**src/rtl/apb_pkg.sv**
```systemverilog
// Shared types and constants for the APB completer register file.
package apb_pkg;

    localparam int APB_DATA_W = 32;
    localparam int APB_ADDR_W = 32;
    localparam int APB_WAIT_W = 4;
    localparam logic [APB_DATA_W-1:0] APB_DEFAULT_ID = 32'hA9B0_0001;

    typedef enum logic {
        ST_IDLE,
        ST_ACCESS
    } apb_state_e;

endpackage

```
**src/rtl/apb_regfile.sv**
```systemverilog
// Register storage: synchronous write port, asynchronous read port, async clear.
module apb_regfile
    import apb_pkg::*;
#(
    parameter int NUM_REGS = 16,
    parameter int IDX_W    = $clog2(NUM_REGS)
) (
    input  logic                  clk,
    input  logic                  rst,
    input  logic                  we,
    input  logic [IDX_W-1:0]      waddr,
    input  logic [APB_DATA_W-1:0] wdata,
    input  logic [IDX_W-1:0]      raddr,
    output logic [APB_DATA_W-1:0] rdata
);

    logic [APB_DATA_W-1:0] regs [NUM_REGS];

    always_ff @(posedge clk or posedge rst) begin
        if (rst) begin
            for (int i = 0; i < NUM_REGS; i++) begin
                regs[i] <= '0;
            end
        end else if (we) begin
            regs[waddr] <= wdata;
        end
    end

    assign rdata = regs[raddr];

endmodule

```
**src/rtl/apb_completer_regfile.sv**
```systemverilog
// APB completer in front of a register file; register 0 is a read-only ID.
module apb_completer_regfile
    import apb_pkg::*;
#(
    parameter int                    NUM_REGS    = 16,
    parameter int                    WAIT_CYCLES = 1,
    parameter logic [APB_DATA_W-1:0] ID_VALUE    = APB_DEFAULT_ID
) (
    input  logic                  pclk,
    input  logic                  prst,
    input  logic                  psel,
    input  logic                  penable,
    input  logic                  pwrite,
    input  logic [APB_ADDR_W-1:0] paddr,
    input  logic [APB_DATA_W-1:0] pwdata,
    output logic [APB_DATA_W-1:0] prdata,
    output logic                  pready,
    output logic                  pslverr
);

    localparam int IDX_W = $clog2(NUM_REGS);
    localparam logic [APB_WAIT_W-1:0] CNT_INIT = APB_WAIT_W'(WAIT_CYCLES);

    apb_state_e            state;
    apb_state_e            state_next;
    logic [APB_WAIT_W-1:0] cnt;
    logic [APB_WAIT_W-1:0] cnt_next;

    logic [APB_ADDR_W-1:0] addr_q;
    logic [APB_DATA_W-1:0] wdata_q;
    logic                  write_q;

    logic                  setup;
    logic                  access_ok;
    logic                  done;
    logic                  err;
    logic                  rf_we;
    logic [APB_DATA_W-1:0] rf_rdata;

    assign setup     = psel && !penable;
    assign access_ok = psel && penable;

    always_ff @(posedge pclk or posedge prst) begin
        if (prst) begin
            state <= ST_IDLE;
            cnt   <= '0;
        end else begin
            state <= state_next;
            cnt   <= cnt_next;
        end
    end

    // Transfer context is captured only at an accepted setup phase.
    always_ff @(posedge pclk) begin
        if (state == ST_IDLE && setup) begin
            addr_q  <= paddr;
            write_q <= pwrite;
            wdata_q <= pwdata;
        end
    end

    always_comb begin
        state_next = state;
        cnt_next   = cnt;
        done       = 1'b0;
        case (state)
            ST_IDLE: begin
                if (setup) begin
                    state_next = ST_ACCESS;
                    cnt_next   = CNT_INIT;
                end
            end
            ST_ACCESS: begin
                // A dropped psel/penable aborts the transfer without completing it.
                if (!access_ok) begin
                    state_next = ST_IDLE;
                    cnt_next   = '0;
                end else if (cnt != '0) begin
                    cnt_next = cnt - 1'b1;
                end else begin
                    done       = 1'b1;
                    state_next = ST_IDLE;
                end
            end
            default: begin
                state_next = ST_IDLE;
                cnt_next   = '0;
            end
        endcase
    end

    // Full-width compare so upper address bits never alias onto valid indices.
    assign err   = (addr_q >= APB_ADDR_W'(NUM_REGS)) || (write_q && addr_q == '0);
    assign rf_we = done && write_q && !err;

    apb_regfile #(
        .NUM_REGS (NUM_REGS),
        .IDX_W    (IDX_W)
    ) u_regfile (
        .clk   (pclk),
        .rst   (prst),
        .we    (rf_we),
        .waddr (addr_q[IDX_W-1:0]),
        .wdata (wdata_q),
        .raddr (addr_q[IDX_W-1:0]),
        .rdata (rf_rdata)
    );

    assign pready  = done;
    assign pslverr = done && err;

    always_comb begin
        prdata = '0;
        if (done && !write_q && !err) begin
            prdata = (addr_q == '0) ? ID_VALUE : rf_rdata;
        end
    end

endmodule
```
**config.mk**
```make
export PLATFORM = asap7
export DESIGN_NAME = apb_completer_regfile
export DESIGN_NICKNAME = d
export VERILOG_FILES = /design/src/rtl/apb_pkg.sv /design/src/rtl/apb_regfile.sv /design/src/rtl/apb_completer_regfile.sv
export SDC_FILE = /design/constraint.sdc
export NUM_CORES = 1
export LEC_CHECK = 0
export BUFFER_PORTS_ARGS = -buffer_cell BUFx3_ASAP7_75t_R
export CAP_MARGIN = 0
export CELL_PAD_IN_SITES_DETAIL_PLACEMENT = 1
export CELL_PAD_IN_SITES_GLOBAL_PLACEMENT = 1
export CORE_MARGIN = 1.5
export CORE_UTILIZATION = 50
export CORNER = TC
export CTS_BUF_LIST = BUFx8_ASAP7_75t_R
export DETAILED_ROUTE_END_ITERATION = 7
export PLACE_DENSITY_LB_ADDON = 0.3
export SYNTH_ARGS = -nofsm -noshare
export SYNTH_HDL_FRONTEND = slang
export SYNTH_SLANG_ARGS = --single-unit
```
**constraint.sdc**
```tcl
# times in ps, capacitances in fF
create_clock -name pclk -period 3090 [get_ports pclk]
set_input_delay 154.5 -clock pclk [delete_from_list [all_inputs] [get_ports pclk]]
set_output_delay 154.5 -clock pclk [all_outputs]
set_load 5 [all_outputs]
```
==> results of run 1 <==
[cell type report]
type / instances / area [µm²]
clock buffer: 82 / 14.3
clock inverter: 44 / 2.23
fill: 5553 / 394
inverter: 202 / 8.95
multi-input combinational: 1817 / 192
sequential: 550 / 203
tap: 271 / 7.90
tie: 485 / 21.2
timing repair buffer: 146 / 13.6
[power breakdown]
part	total [mW]	switching [mW]	internal [mW]
Clock	0.171	0.0790	0.0924
Sequential	0.213	0.0223	0.191
Combinational	0.0821	0.0496	0.0322
[flip-flops by register name, indices dropped and copies added (netlist names)]
name,cells
u_regfile.regs,480
addr_q,32
wdata_q,32
cnt,4
state,1
write_q,1
[worst max-delay path by stage]
stage / startpoint / end
floorplan: prst / cnt[0]
global placement: addr_q[1] / prdata[15]
detailed placement: addr_q[1] / prdata[15]
CTS: addr_q[1] / prdata[15]
global route: addr_q[1] / prdata[15]
finish: addr_q[1] / prdata[15]
[cells in the final DEF (no fill, tap or decap), types with 12 or more instances in the layout]
cell,count
OA211x2_ASAP7_75t_R,209
OA222x2_ASAP7_75t_R,13
INVx1_ASAP7_75t_R,226
OAI22x1_ASAP7_75t_R,17
DFFHQNx1_ASAP7_75t_R,63
BUFx8_ASAP7_75t_R,82
OAI21x1_ASAP7_75t_R,16
NOR2x2_ASAP7_75t_R,12
BUFx3_ASAP7_75t_R,138
NAND2x1_ASAP7_75t_R,223
DFFASRHQNx1_ASAP7_75t_R,485
AOI21x1_ASAP7_75t_R,480
AO21x1_ASAP7_75t_R,84
OR3x1_ASAP7_75t_R,86
NOR2x1_ASAP7_75t_R,67
INVx2_ASAP7_75t_R,14
AND2x2_ASAP7_75t_R,30
AND3x1_ASAP7_75t_R,38
TIEHIx1_ASAP7_75t_R,485
OA21x2_ASAP7_75t_R,511
[synthesized netlist by cell type, drive strengths merged]
master,instances,share of area
AO32,2,0.00054
AO22,1,0.00030
TIEHI,1,0.00010
OA211,209,0.056
OR2,2,0.00040
BUF,327,0.068
DFFHQN,65,0.044
AOI21,480,0.13
OR5,2,0.00054
AND4,8,0.0019
INV,202,0.020
OA222,13,0.0053
OR4,5,0.0012
OA21,511,0.12
AO221,1,0.00034
NAND2,223,0.045
AO21,84,0.017
OR3,86,0.017
AND5,1,0.00067
AND3,38,0.0077
NAND3,2,0.0010
OA31,7,0.0035
DFFASRHQN,485,0.42
AND2,30,0.0061
NOR2,79,0.018
OAI22,17,0.0057
OAI21,16,0.0043
[layer usage]
metal,wire (µm),vias up,track usage
M1,-,10300,-
M2,3910,17800,0.299
M3,5830,2235,0.274
M4,1400,198,0.0315
M5,210,6,0.0205
M6,4,0,0
M7,0,-,0
[stage by stage]
| step | setup WS (ps) | hold slack, ps |
|---|---|---|
| 6_report | 2188 | 69.0 |
| 5_1_grt | 2184 | 70.7 |
| 4_1_cts | 2261 | 68.5 |
| 3_5_place_dp | 2365 | 67.3 |
| 3_3_place_gp | 2373 | 68.2 |
| 2_1_floorplan | 1582 | 64.3 |
[kinds of logic after synthesis]
kind of cell	count (synthesis)
other	1
and+or+nand+nor	476
buffers and inverters	529
AOI/OAI and AO/OA	1341
DFF	550
[worst register-to-register path, stage delays in order (launching register included)]
cell,delay (ps)
DFFHQNx3_ASAP7_75t_R,108
BUFx10_ASAP7_75t_R,80
BUFx24_ASAP7_75t_R,71
BUFx3_ASAP7_75t_R,196
OR4x1_ASAP7_75t_R,92
NOR2x2_ASAP7_75t_R,111
AOI21x1_ASAP7_75t_R,50
==> impl_metrics.toml, run 1 <==
[worst_setup_path]
cell_with_the_largest_stage_delay_on_the_worst_path = "BUFx3_ASAP7_75t_R"
timing.critical_path.slowest_cell_delay_ps = 131
reg2reg_setup_slack_ps = 2368
crit_buf_inv = 4
crit-reg2reg-capture = "u_regfile.regs[30]"
worst_setup_path_start_kind = "register"
criticalPathCategory = "register to primary output"
cp.arrival_ps = 747
timing.rr.start = "addr_q[1]"
critical_path.most_common_cell = "BUFx3_ASAP7_75t_R"
worstPathCellList = "BUFx10, BUFx24, BUFx3, OR2x2, OAI21x1, AO21x1, AO221x1, OA21x2, BUFx3"
kind_of_cell_with_the_highest_combined_delay_on_the_critical_path = "buffers and inverters"
crit_fanout = 103
timing.critical_path.required_ps = 2936
cp_num_cells = 9
worstSetupEndpointType = "primary output"
r2r_cells = 6

[clocking]
cts_tree = "built"
worst_setup_hold_path_clk_slew_ps = 16
clock_latency_ps = 93
cts_inserted_buffers = 70
clk_root_buffer_cell = "BUFx8_ASAP7_75t_R"
cts_resized = 0
clock_sinks = 550
cts.path.max_buffers = 3
post_cts.repair.setup_buffers = 0
cts_hold_buffers = 0
cts.htree.levels = 3

[die]
die_height_um = 32.4
core_um2 = 857
die-width_um = 32.4
core.rowCount = 108
die-area_um2 = 1050
boundaryPins = 103
initial_core_util = 0.505

[worst_hold_path]
worst_hold_path.num_cells = 2
hold_path_startpoint = "cnt[3]"
min_delay_worst_endpoint = "cnt[3]"
worst_hold_path_type = "register to register"

[cells_and_area]
fraction_of_final_layout_cells_sized_beyond_drive_strength_1 = 0.312
area.growth.synth_to_final_pct = 6.95
final_cell_count_no_fill = 3597
diodes = 0
nNetsFinal = 3341
postLayoutCellArea_um2 = 463
layout.core_utilization = 0.540

[synthesis]
synth-compound-area-share = 0.343
synthSimpleGateAreaFrac = 0.0996
ys_ff_latch = 550
synth.cell_area_um2 = 433
synth_seq_area_share = 0.469
yosys_warnings = 1
syn_area_per_cell_um2 = 0.149
post_synth_xor_area_fraction = 0
netlist_instances = 2897
synth_fa_ha_area_frac = 0
post_synthesis_cell_type_count = 36
main_combinational_cell_family_by_area_after_synthesis = "compound AO/OA/AOI/OAI gates"

[pwr]
vdd.ir_drop.worst_uv = 323
power.leakage_nw = 391
power_density_nw_per_um2 = 1010
power.total_mw = 0.467

[run_status]
failed_checks = "slew limit"
run_status = "finished, violations left"

[flow_run]
timing.max_cap.violations = 0

[routing]
drcViolationCount = 0
drt_wl_total_um = 11300
via_count = 30500
route.antenna.remaining_nets = 0
detailedRoute.firstIterationViolations = 686
route.detailed.vias_per_inst = 8.49
wl_cell_um = 3.15
drt_first_pass_iters = 4

[sta]
hold_viol_final = 0
max_slew_margin = -0.307
post_route_clock_skew_ps = 7.39
final_max_slew_viol_count = 122
fmax_mhz = 1110
final.period_utilization = 0.292
worstMarginPinSlew_ps = 418
setup-tns-final_ps = 0
timing.final.crit_period_ps = 902
grt_setup_unrepaired = "false"
report.final.setup_viol = 0

[grt]
global_route_wire_length_before_repair_um = 16800
grt_max_degree = 180
number_of_global_route_vias_before_repair = 27900
groute.usage.overall = 0.128
global_route.overflow_total = 0

[placed_design]
placement.cell_area_um2 = 446
dp.final_hpwl_um = 6520
place_congestion = 0.577
port_buffers = 102
post-place-cells = 3470
No activity file was read; power rests on OpenSTA's default activity.
==> run 2, diff against run 1 <==
--- a/config.mk
+++ b/config.mk
@@ -5,6 +5,7 @@
 export SDC_FILE = /design/constraint.sdc
 export NUM_CORES = 1
 export LEC_CHECK = 0
+export ABC_AREA = 1
 export BUFFER_PORTS_ARGS = -buffer_cell BUFx3_ASAP7_75t_R
 export CAP_MARGIN = 0
 export CELL_PAD_IN_SITES_DETAIL_PLACEMENT = 1
==> constraint.sdc (replaced) <==
# times in ps, capacitances in fF
create_clock -name pclk -period 870 [get_ports pclk]
set_input_delay 43.5 -clock pclk [delete_from_list [all_inputs] [get_ports pclk]]
set_output_delay 43.5 -clock pclk [all_outputs]
set_load 5 [all_outputs]
==> run 2 against run 1 <==
The run still ends with slew limit unresolved. Global-route usage increased by 0.24 points. Setup slack worse by 2000 ps. Combinational power grew to 3.9 times the previous value. Clock power rose to 3.9 times the previous value. Flip-flop and latch count stayed put. First-iteration DRC count fell by 7.0%. Largest cell class is now multi-input gates.
==> impl_metrics.toml, run 2 <==
[synthesis]
synth_async_sr_flop_share = 0.882
synth_top_area_share = 0.361
synth_largest_area_cell = "DFFASRHQNx1_ASAP7_75t_R"
post_synthesis_cell_type_count = 35
yosys_warnings = 1
synth_top_flop_cell = "DFFASRHQNx1_ASAP7_75t_R"
netlist_instances = 3574
syn_area_per_cell_um2 = 0.143
post-synth-top-count-cell = "NAND2x1_ASAP7_75t_R"
ys_ff_latch = 550
synthTopCellsByCount = "NAND2x1_ASAP7_75t_R, OAI21x1_ASAP7_75t_R, INVx1_ASAP7_75t_R"
synth_top_cells_by_area = "DFFASRHQNx1_ASAP7_75t_R, NAND3x1_ASAP7_75t_R, OAI21x1_ASAP7_75t_R, NAND2x1_ASAP7_75t_R, AO22x1_ASAP7_75t_R"
synth_seq_area_share = 0.398
synth.cell_area_um2 = 510

[pwr]
vdd.ir_drop.worst_uv = 1200
power_density_nw_per_um2 = 2630
clockPowerShare = 0.449
seq_power_share = 0.333
netSwitchingFraction = 0.393
power.total_mw = 1.47
internal_power_mw = 0.892
power.leakage_nw = 382
combPwrFrac = 0.218
p_switching_mw = 0.577

[sta]
grt_setup_unrepaired = "false"
fin_ws_ps = 173
setup-tns-final_ps = 0
report.final.setup_viol = 0
post_route_clock_skew_ps = 8.16
fmax_mhz = 1440
holdWs_ps = 7.81
worstMarginPinSlew_ps = 335
final_max_slew_viol_count = 30
timing.final.crit_period_ps = 697
max_slew_margin = -0.0471
final.period_utilization = 0.801
hold_viol_final = 0

[grt]
grtUsagem3 = 0.276
globalRoute.busiestLayer = "M2"
number_of_global_route_vias_before_repair = 32100
grt_max_degree = 139
grt_m2_usage = 0.315
groute.usage.overall = 0.131
global_route.overflow_total = 0
global_route_wire_length_before_repair_um = 19900
globalRoutem4Util = 0.0293

[cells_and_area]
layout.cells.most_common = "NAND2x1_ASAP7_75t_R"
final_cell_count_no_fill = 4533
nNetsFinal = 4251
fillers = 7025
fraction_of_final_layout_cells_sized_beyond_drive_strength_1 = 0.134
diodes = 0
most-common-layout-cells = "NAND2x1_ASAP7_75t_R, INVx1_ASAP7_75t_R, OAI21x1_ASAP7_75t_R"
reg_with_most_ffs = "u_regfile.regs"
top_regs = "u_regfile.regs: 480 flops, addr_q: 32 flops, wdata_q: 32 flops"
postLayoutCellArea_um2 = 559
area.growth.synth_to_final_pct = 9.74
layout.core_utilization = 0.555
largest_register_ff_count = 480

[clocking]
cts_tree = "built"
worst_setup_hold_path_clk_slew_ps = 15
cts.htree.levels = 3
cts_resized = 0
clock_sinks = 550
cts.path.max_buffers = 3
clk_root_buffer_cell = "BUFx8_ASAP7_75t_R"
clock_latency_ps = 94
cts_inserted_buffers = 72

[worst_setup_path]
worstSetupEndpointType = "primary output"
cell_with_the_largest_stage_delay_on_the_worst_path = "DFFHQNx1_ASAP7_75t_R"
timing.critical_path.required_ps = 827
critical_path.most_common_cell = "NOR2x1_ASAP7_75t_R"
criticalPathCategory = "register to primary output"
r2r_cells = 7
worstPathCellList = "NOR2x1, BUFx6f, AO22x1, OAI21x1, NAND2x1, NOR3x1, NOR2x1, BUFx3"
cp.arrival_ps = 653
crit_fanout = 82
worst_setup_path_start_kind = "register"
timing.critical_path.slowest_cell_delay_ps = 132

[die]
core.rowCount = 117
die-width_um = 34.9
boundaryPins = 103
core_um2 = 1010
die_height_um = 34.9
die-area_um2 = 1220
initial_core_util = 0.506

[routing]
m3WireLength_um = 6900
via_count = 36000
detail_route.wirelength.m2_um = 4860
drt_first_pass_iters = 4
drcViolationCount = 0
detailedRoute.firstIterationViolations = 638
wl_cell_um = 2.99
route.detailed.vias_per_inst = 7.93
wl_m4_um = 1610
drt_wl_total_um = 13500
route.antenna.remaining_nets = 0

[worst_hold_path]
worst_hold_path.num_cells = 4
worst_hold_path_type = "input pin to register"

[run_status]
failed_checks = "slew limit"
run_status = "finished, violations left"

[flow_run]
timing.max_cap.violations = 0

[placed_design]
place_congestion = 0.564
placement.cell_area_um2 = 526
dp.final_hpwl_um = 7530
post-place-ws_ps = 281
post-place-cells = 4199
port_buffers = 102
==> run 2: changes by cell type after synthesis, sizes merged, moves of 341 or more <==
cell   change
INV      +341
NAND3    +479
OAI21    +534
AOI21    -461
OA21     -481
NAND2    +348
==> run 2: power groups by stage <==
| stage | combinational (mW) | clock (mW) | sequential (mW) |
|---|---|---|---|
| global placement | 0.288 | 0 | 0.499 |
| global route | 0.331 | 0.688 | 0.489 |
| detailed placement | 0.288 | 0 | 0.499 |
| CTS | 0.314 | 0.660 | 0.488 |
| floorplan | 0.242 | 0 | 0.489 |
| finish | 0.321 | 0.660 | 0.489 |
==> run 2: cells by family (layout without fill, tap and decap cells) <==
group           after synthesis  after routing  synth area share
flops                       550            550             0.398
simple gates               1229           1229             0.284
compound gates              922            922             0.211
buf+inv                     870           1052             0.106
other cells                   1            485         0.0000858
xor+xnor                      2              2          0.000629
==> run 2: routing by layer <==
| layer | up-vias | share of wire |
|---|---|---|
| M6 | 0 | 0 |
| M5 | 2 | 0.013 |
| M7 | - | 0 |
| M2 | 21100 | 0.36 |
| M4 | 183 | 0.12 |
| M3 | 2375 | 0.51 |
| M1 | 12300 | - |
==> run 2: repair_timing <==
item,4_1_cts,5_1_grt
setup buffers,0,0
hold endpoints to repair,160,0
hold buffers,201,0
==> run 2: layout make-up <==
type | count | area [µm²] | area share
clock buffers | 92 | 16.1 | 0.0288
clock inverters | 40 | 2.04 | 0.00365
inverters | 543 | 24.1 | 0.0431
well taps | 293 | 8.54 | 0.0153
repair buffers | 377 | 31.5 | 0.0563
flip-flops and latches | 550 | 203 | 0.363
tie cells | 485 | 21.2 | 0.0379
multi-input cells | 2153 | 253 | 0.452
==> run 2: worst max-delay path: cells and delay by family, from the launching register on <==
kind	cells	cell delay [ps]
compound gates	2	78
buf+inv	2	101
flops	1	132
simple gates	4	187
==> run 2: final timing paths <==
path | from | to | slack, ps
max in group asynchronous | prst | u_regfile.regs[118] | 667
min | paddr[1] | addr_q[1] | 8
max reg2reg | addr_q[0] | u_regfile.regs[36] | 255
min in group asynchronous | prst | u_regfile.regs[464] | 15
min reg2reg | u_regfile.regs[97] | u_regfile.regs[97] | 65
max | addr_q[0] | prdata[13] | 173
==> run 3, diff against run 2 <==
--- a/config.mk
+++ b/config.mk
@@ -11,7 +11,7 @@
 export CELL_PAD_IN_SITES_DETAIL_PLACEMENT = 1
 export CELL_PAD_IN_SITES_GLOBAL_PLACEMENT = 1
 export CORE_MARGIN = 1.5
-export CORE_UTILIZATION = 50
+export CORE_UTILIZATION = 48
 export CORNER = TC
 export CTS_BUF_LIST = BUFx8_ASAP7_75t_R
 export DETAILED_ROUTE_END_ITERATION = 7
==> constraint.sdc (replaced) <==
# times in ps, capacitances in fF
create_clock -name pclk -period 610 [get_ports pclk]
set_input_delay 30.5 -clock pclk [delete_from_list [all_inputs] [get_ports pclk]]
set_output_delay 30.5 -clock pclk [all_outputs]
set_load 5 [all_outputs]
==> run 3 against run 2 <==
The flow now finishes without violations. Clock-buffer cell count is 7 lower. Final area is 1.4% higher. Clock power is 35% higher. Critical path depth is 1 higher. Critical endpoint is now prdata[19].
==> impl_metrics.toml, run 3 (synthesized netlist as in run 2, its figures left out) <==
[cells_and_area]
top_regs = "u_regfile.regs: 480 flops, addr_q: 32 flops, wdata_q: 32 flops"
fraction_of_final_layout_cells_sized_beyond_drive_strength_1 = 0.151
reg_with_most_ffs = "u_regfile.regs"
postLayoutCellArea_um2 = 567
diodes = 0
layout.cells.most_common = "NAND2x1_ASAP7_75t_R"
largest_register_ff_count = 480
nNetsFinal = 4343
area.growth.synth_to_final_pct = 11.3
most-common-layout-cells = "NAND2x1_ASAP7_75t_R, INVx1_ASAP7_75t_R, OAI21x1_ASAP7_75t_R"
fillers = 7181

[worst_setup_path]
cp.arrival_ps = 561
worstSetupEndpointType = "primary output"
crit_fanout = 67
criticalPathCategory = "register to primary output"
timing.critical_path.required_ps = 580
worst_setup_path_start_kind = "register"

[grt]
groute.usage.overall = 0.130
number_of_global_route_vias_before_repair = 32500
grt_max_degree = 105
global_route.overflow_total = 0
global_route_wire_length_before_repair_um = 20400

[placed_design]
place_congestion = 0.566
port_buffers = 102
placement.cell_area_um2 = 531
dp.final_hpwl_um = 7910

[clocking]
clock_sinks = 550
clock_latency_ps = 95
cts_tree = "built"
worst_setup_hold_path_clk_slew_ps = 14
cts_inserted_buffers = 71
post_cts.repair.setup_buffers = 0
clk_root_buffer_cell = "BUFx8_ASAP7_75t_R"
cts.htree.levels = 3
cts.path.max_buffers = 3

[die]
boundaryPins = 103
die_height_um = 35.6
die-width_um = 35.6
initial_core_util = 0.483
core.rowCount = 120
die-area_um2 = 1270
core_um2 = 1060

[sta]
final.period_utilization = 0.970
max_slew_margin = 0.0188
post_route_clock_skew_ps = 7.33
worstMarginPinSlew_ps = 314
hold_viol_final = 0
timing.final.crit_period_ps = 592
final_max_slew_viol_count = 0
report.final.setup_viol = 0
grt_setup_unrepaired = "false"
setup-tns-final_ps = 0
fmax_mhz = 1690

[routing]
detailedRoute.firstIterationViolations = 695
drt_first_pass_iters = 4
wl_cell_um = 3.02
drcViolationCount = 0
drt_wl_total_um = 14000
route.detailed.vias_per_inst = 7.83
route.antenna.remaining_nets = 0
via_count = 36200

[worst_hold_path]
worst_hold_path_type = "input pin to asynchronous set/reset pin"

[pwr]
power.leakage_nw = 395
power_density_nw_per_um2 = 3650
vdd.ir_drop.worst_uv = 1600

[flow_run]
timing.max_cap.violations = 0

[run_status]
run_status = "complete, no violations"
## run 3: changes by cell type in the layout (fill, tap and decap cells not counted), sizes merged
cell / previous run / this run
BUF: 469 / 555
## run 3: what timing repair did
action,CTS,global route
endpoints found under the setup margin,0,1
hold buffers,263,0
hold endpoints to repair,148,0
## run 3: worst paths after layout
path	startpoint	endpoint	slack, ps	cells past startpoint
setup / recovery	addr_q[1]	prdata[19]	18	9
min in group pclk	pwdata[29]	wdata_q[29]	10	5
max in group asynchronous	prst	u_regfile.regs[414]	459	6
hold / removal	prst	u_regfile.regs[15]	9	5
hold reg to reg	u_regfile.regs[178]	u_regfile.regs[178]	65	3
setup reg to reg	addr_q[1]	u_regfile.regs[470]	136	7
## run 3: report_power, final
part / total (mW) / leakage (nW) / internal, mW / switching, mW
combinational: 0.480 / 290 / 0.0979 / 0.382
sequential: 0.695 / 82.8 / 0.666 / 0.0291
clock: 0.894 / 21.8 / 0.483 / 0.411
total: 2.07 / 395 / 1.25 / 0.822
## run 3: cell type report
type,instances,area [µm²],share of cell area
Multi-Input combinational cell,2153,253,0.446
Timing Repair Buffer,470,40.4,0.0712
Sequential cell,550,203,0.357
Clock inverter,40,2.01,0.00355
Clock buffer,85,14.9,0.0262
Inverter,543,24.2,0.0426
Tie cell,485,21.2,0.0374
Tap cell,301,8.78,0.0155
## run 3: worst max-delay path, cell delays in order (launching register included)
cell	delay, ps
DFFHQNx1_ASAP7_75t_R	108
INVx1_ASAP7_75t_R	32
NOR2x1_ASAP7_75t_R	90
BUFx6f_ASAP7_75t_R	76
AO22x1_ASAP7_75t_R	37
OAI21x1_ASAP7_75t_R	11
AOI21x1_ASAP7_75t_R	24
NOR2x1_ASAP7_75t_R	18
NOR2x1_ASAP7_75t_R	21
BUFx3_ASAP7_75t_R	35
## run 3: metrics by stage
step	total power [mW]	std cells	setup WS, ps	hold slack [ps]	util
after floorplan	1.04	4058	138	38.7	-
after global placement	1.13	4238	114	53.9	0.503
after detailed placement	1.13	4238	114	54.2	0.503
after CTS	2.06	4626	5.18	0.320	0.537
after global routing	2.13	4627	2.29	2.99	0.538
final	2.07	4627	18.2	8.53	0.538
## run 3: layer usage
metal  up-vias  GRT usage  wire (µm)
M1       12500          -          -
M2       21200      0.315       5040
M3        2348      0.273       7090
M4         199     0.0294       1610
M5           0     0.0173        213
M6           0          0          0
M7           -          0          0
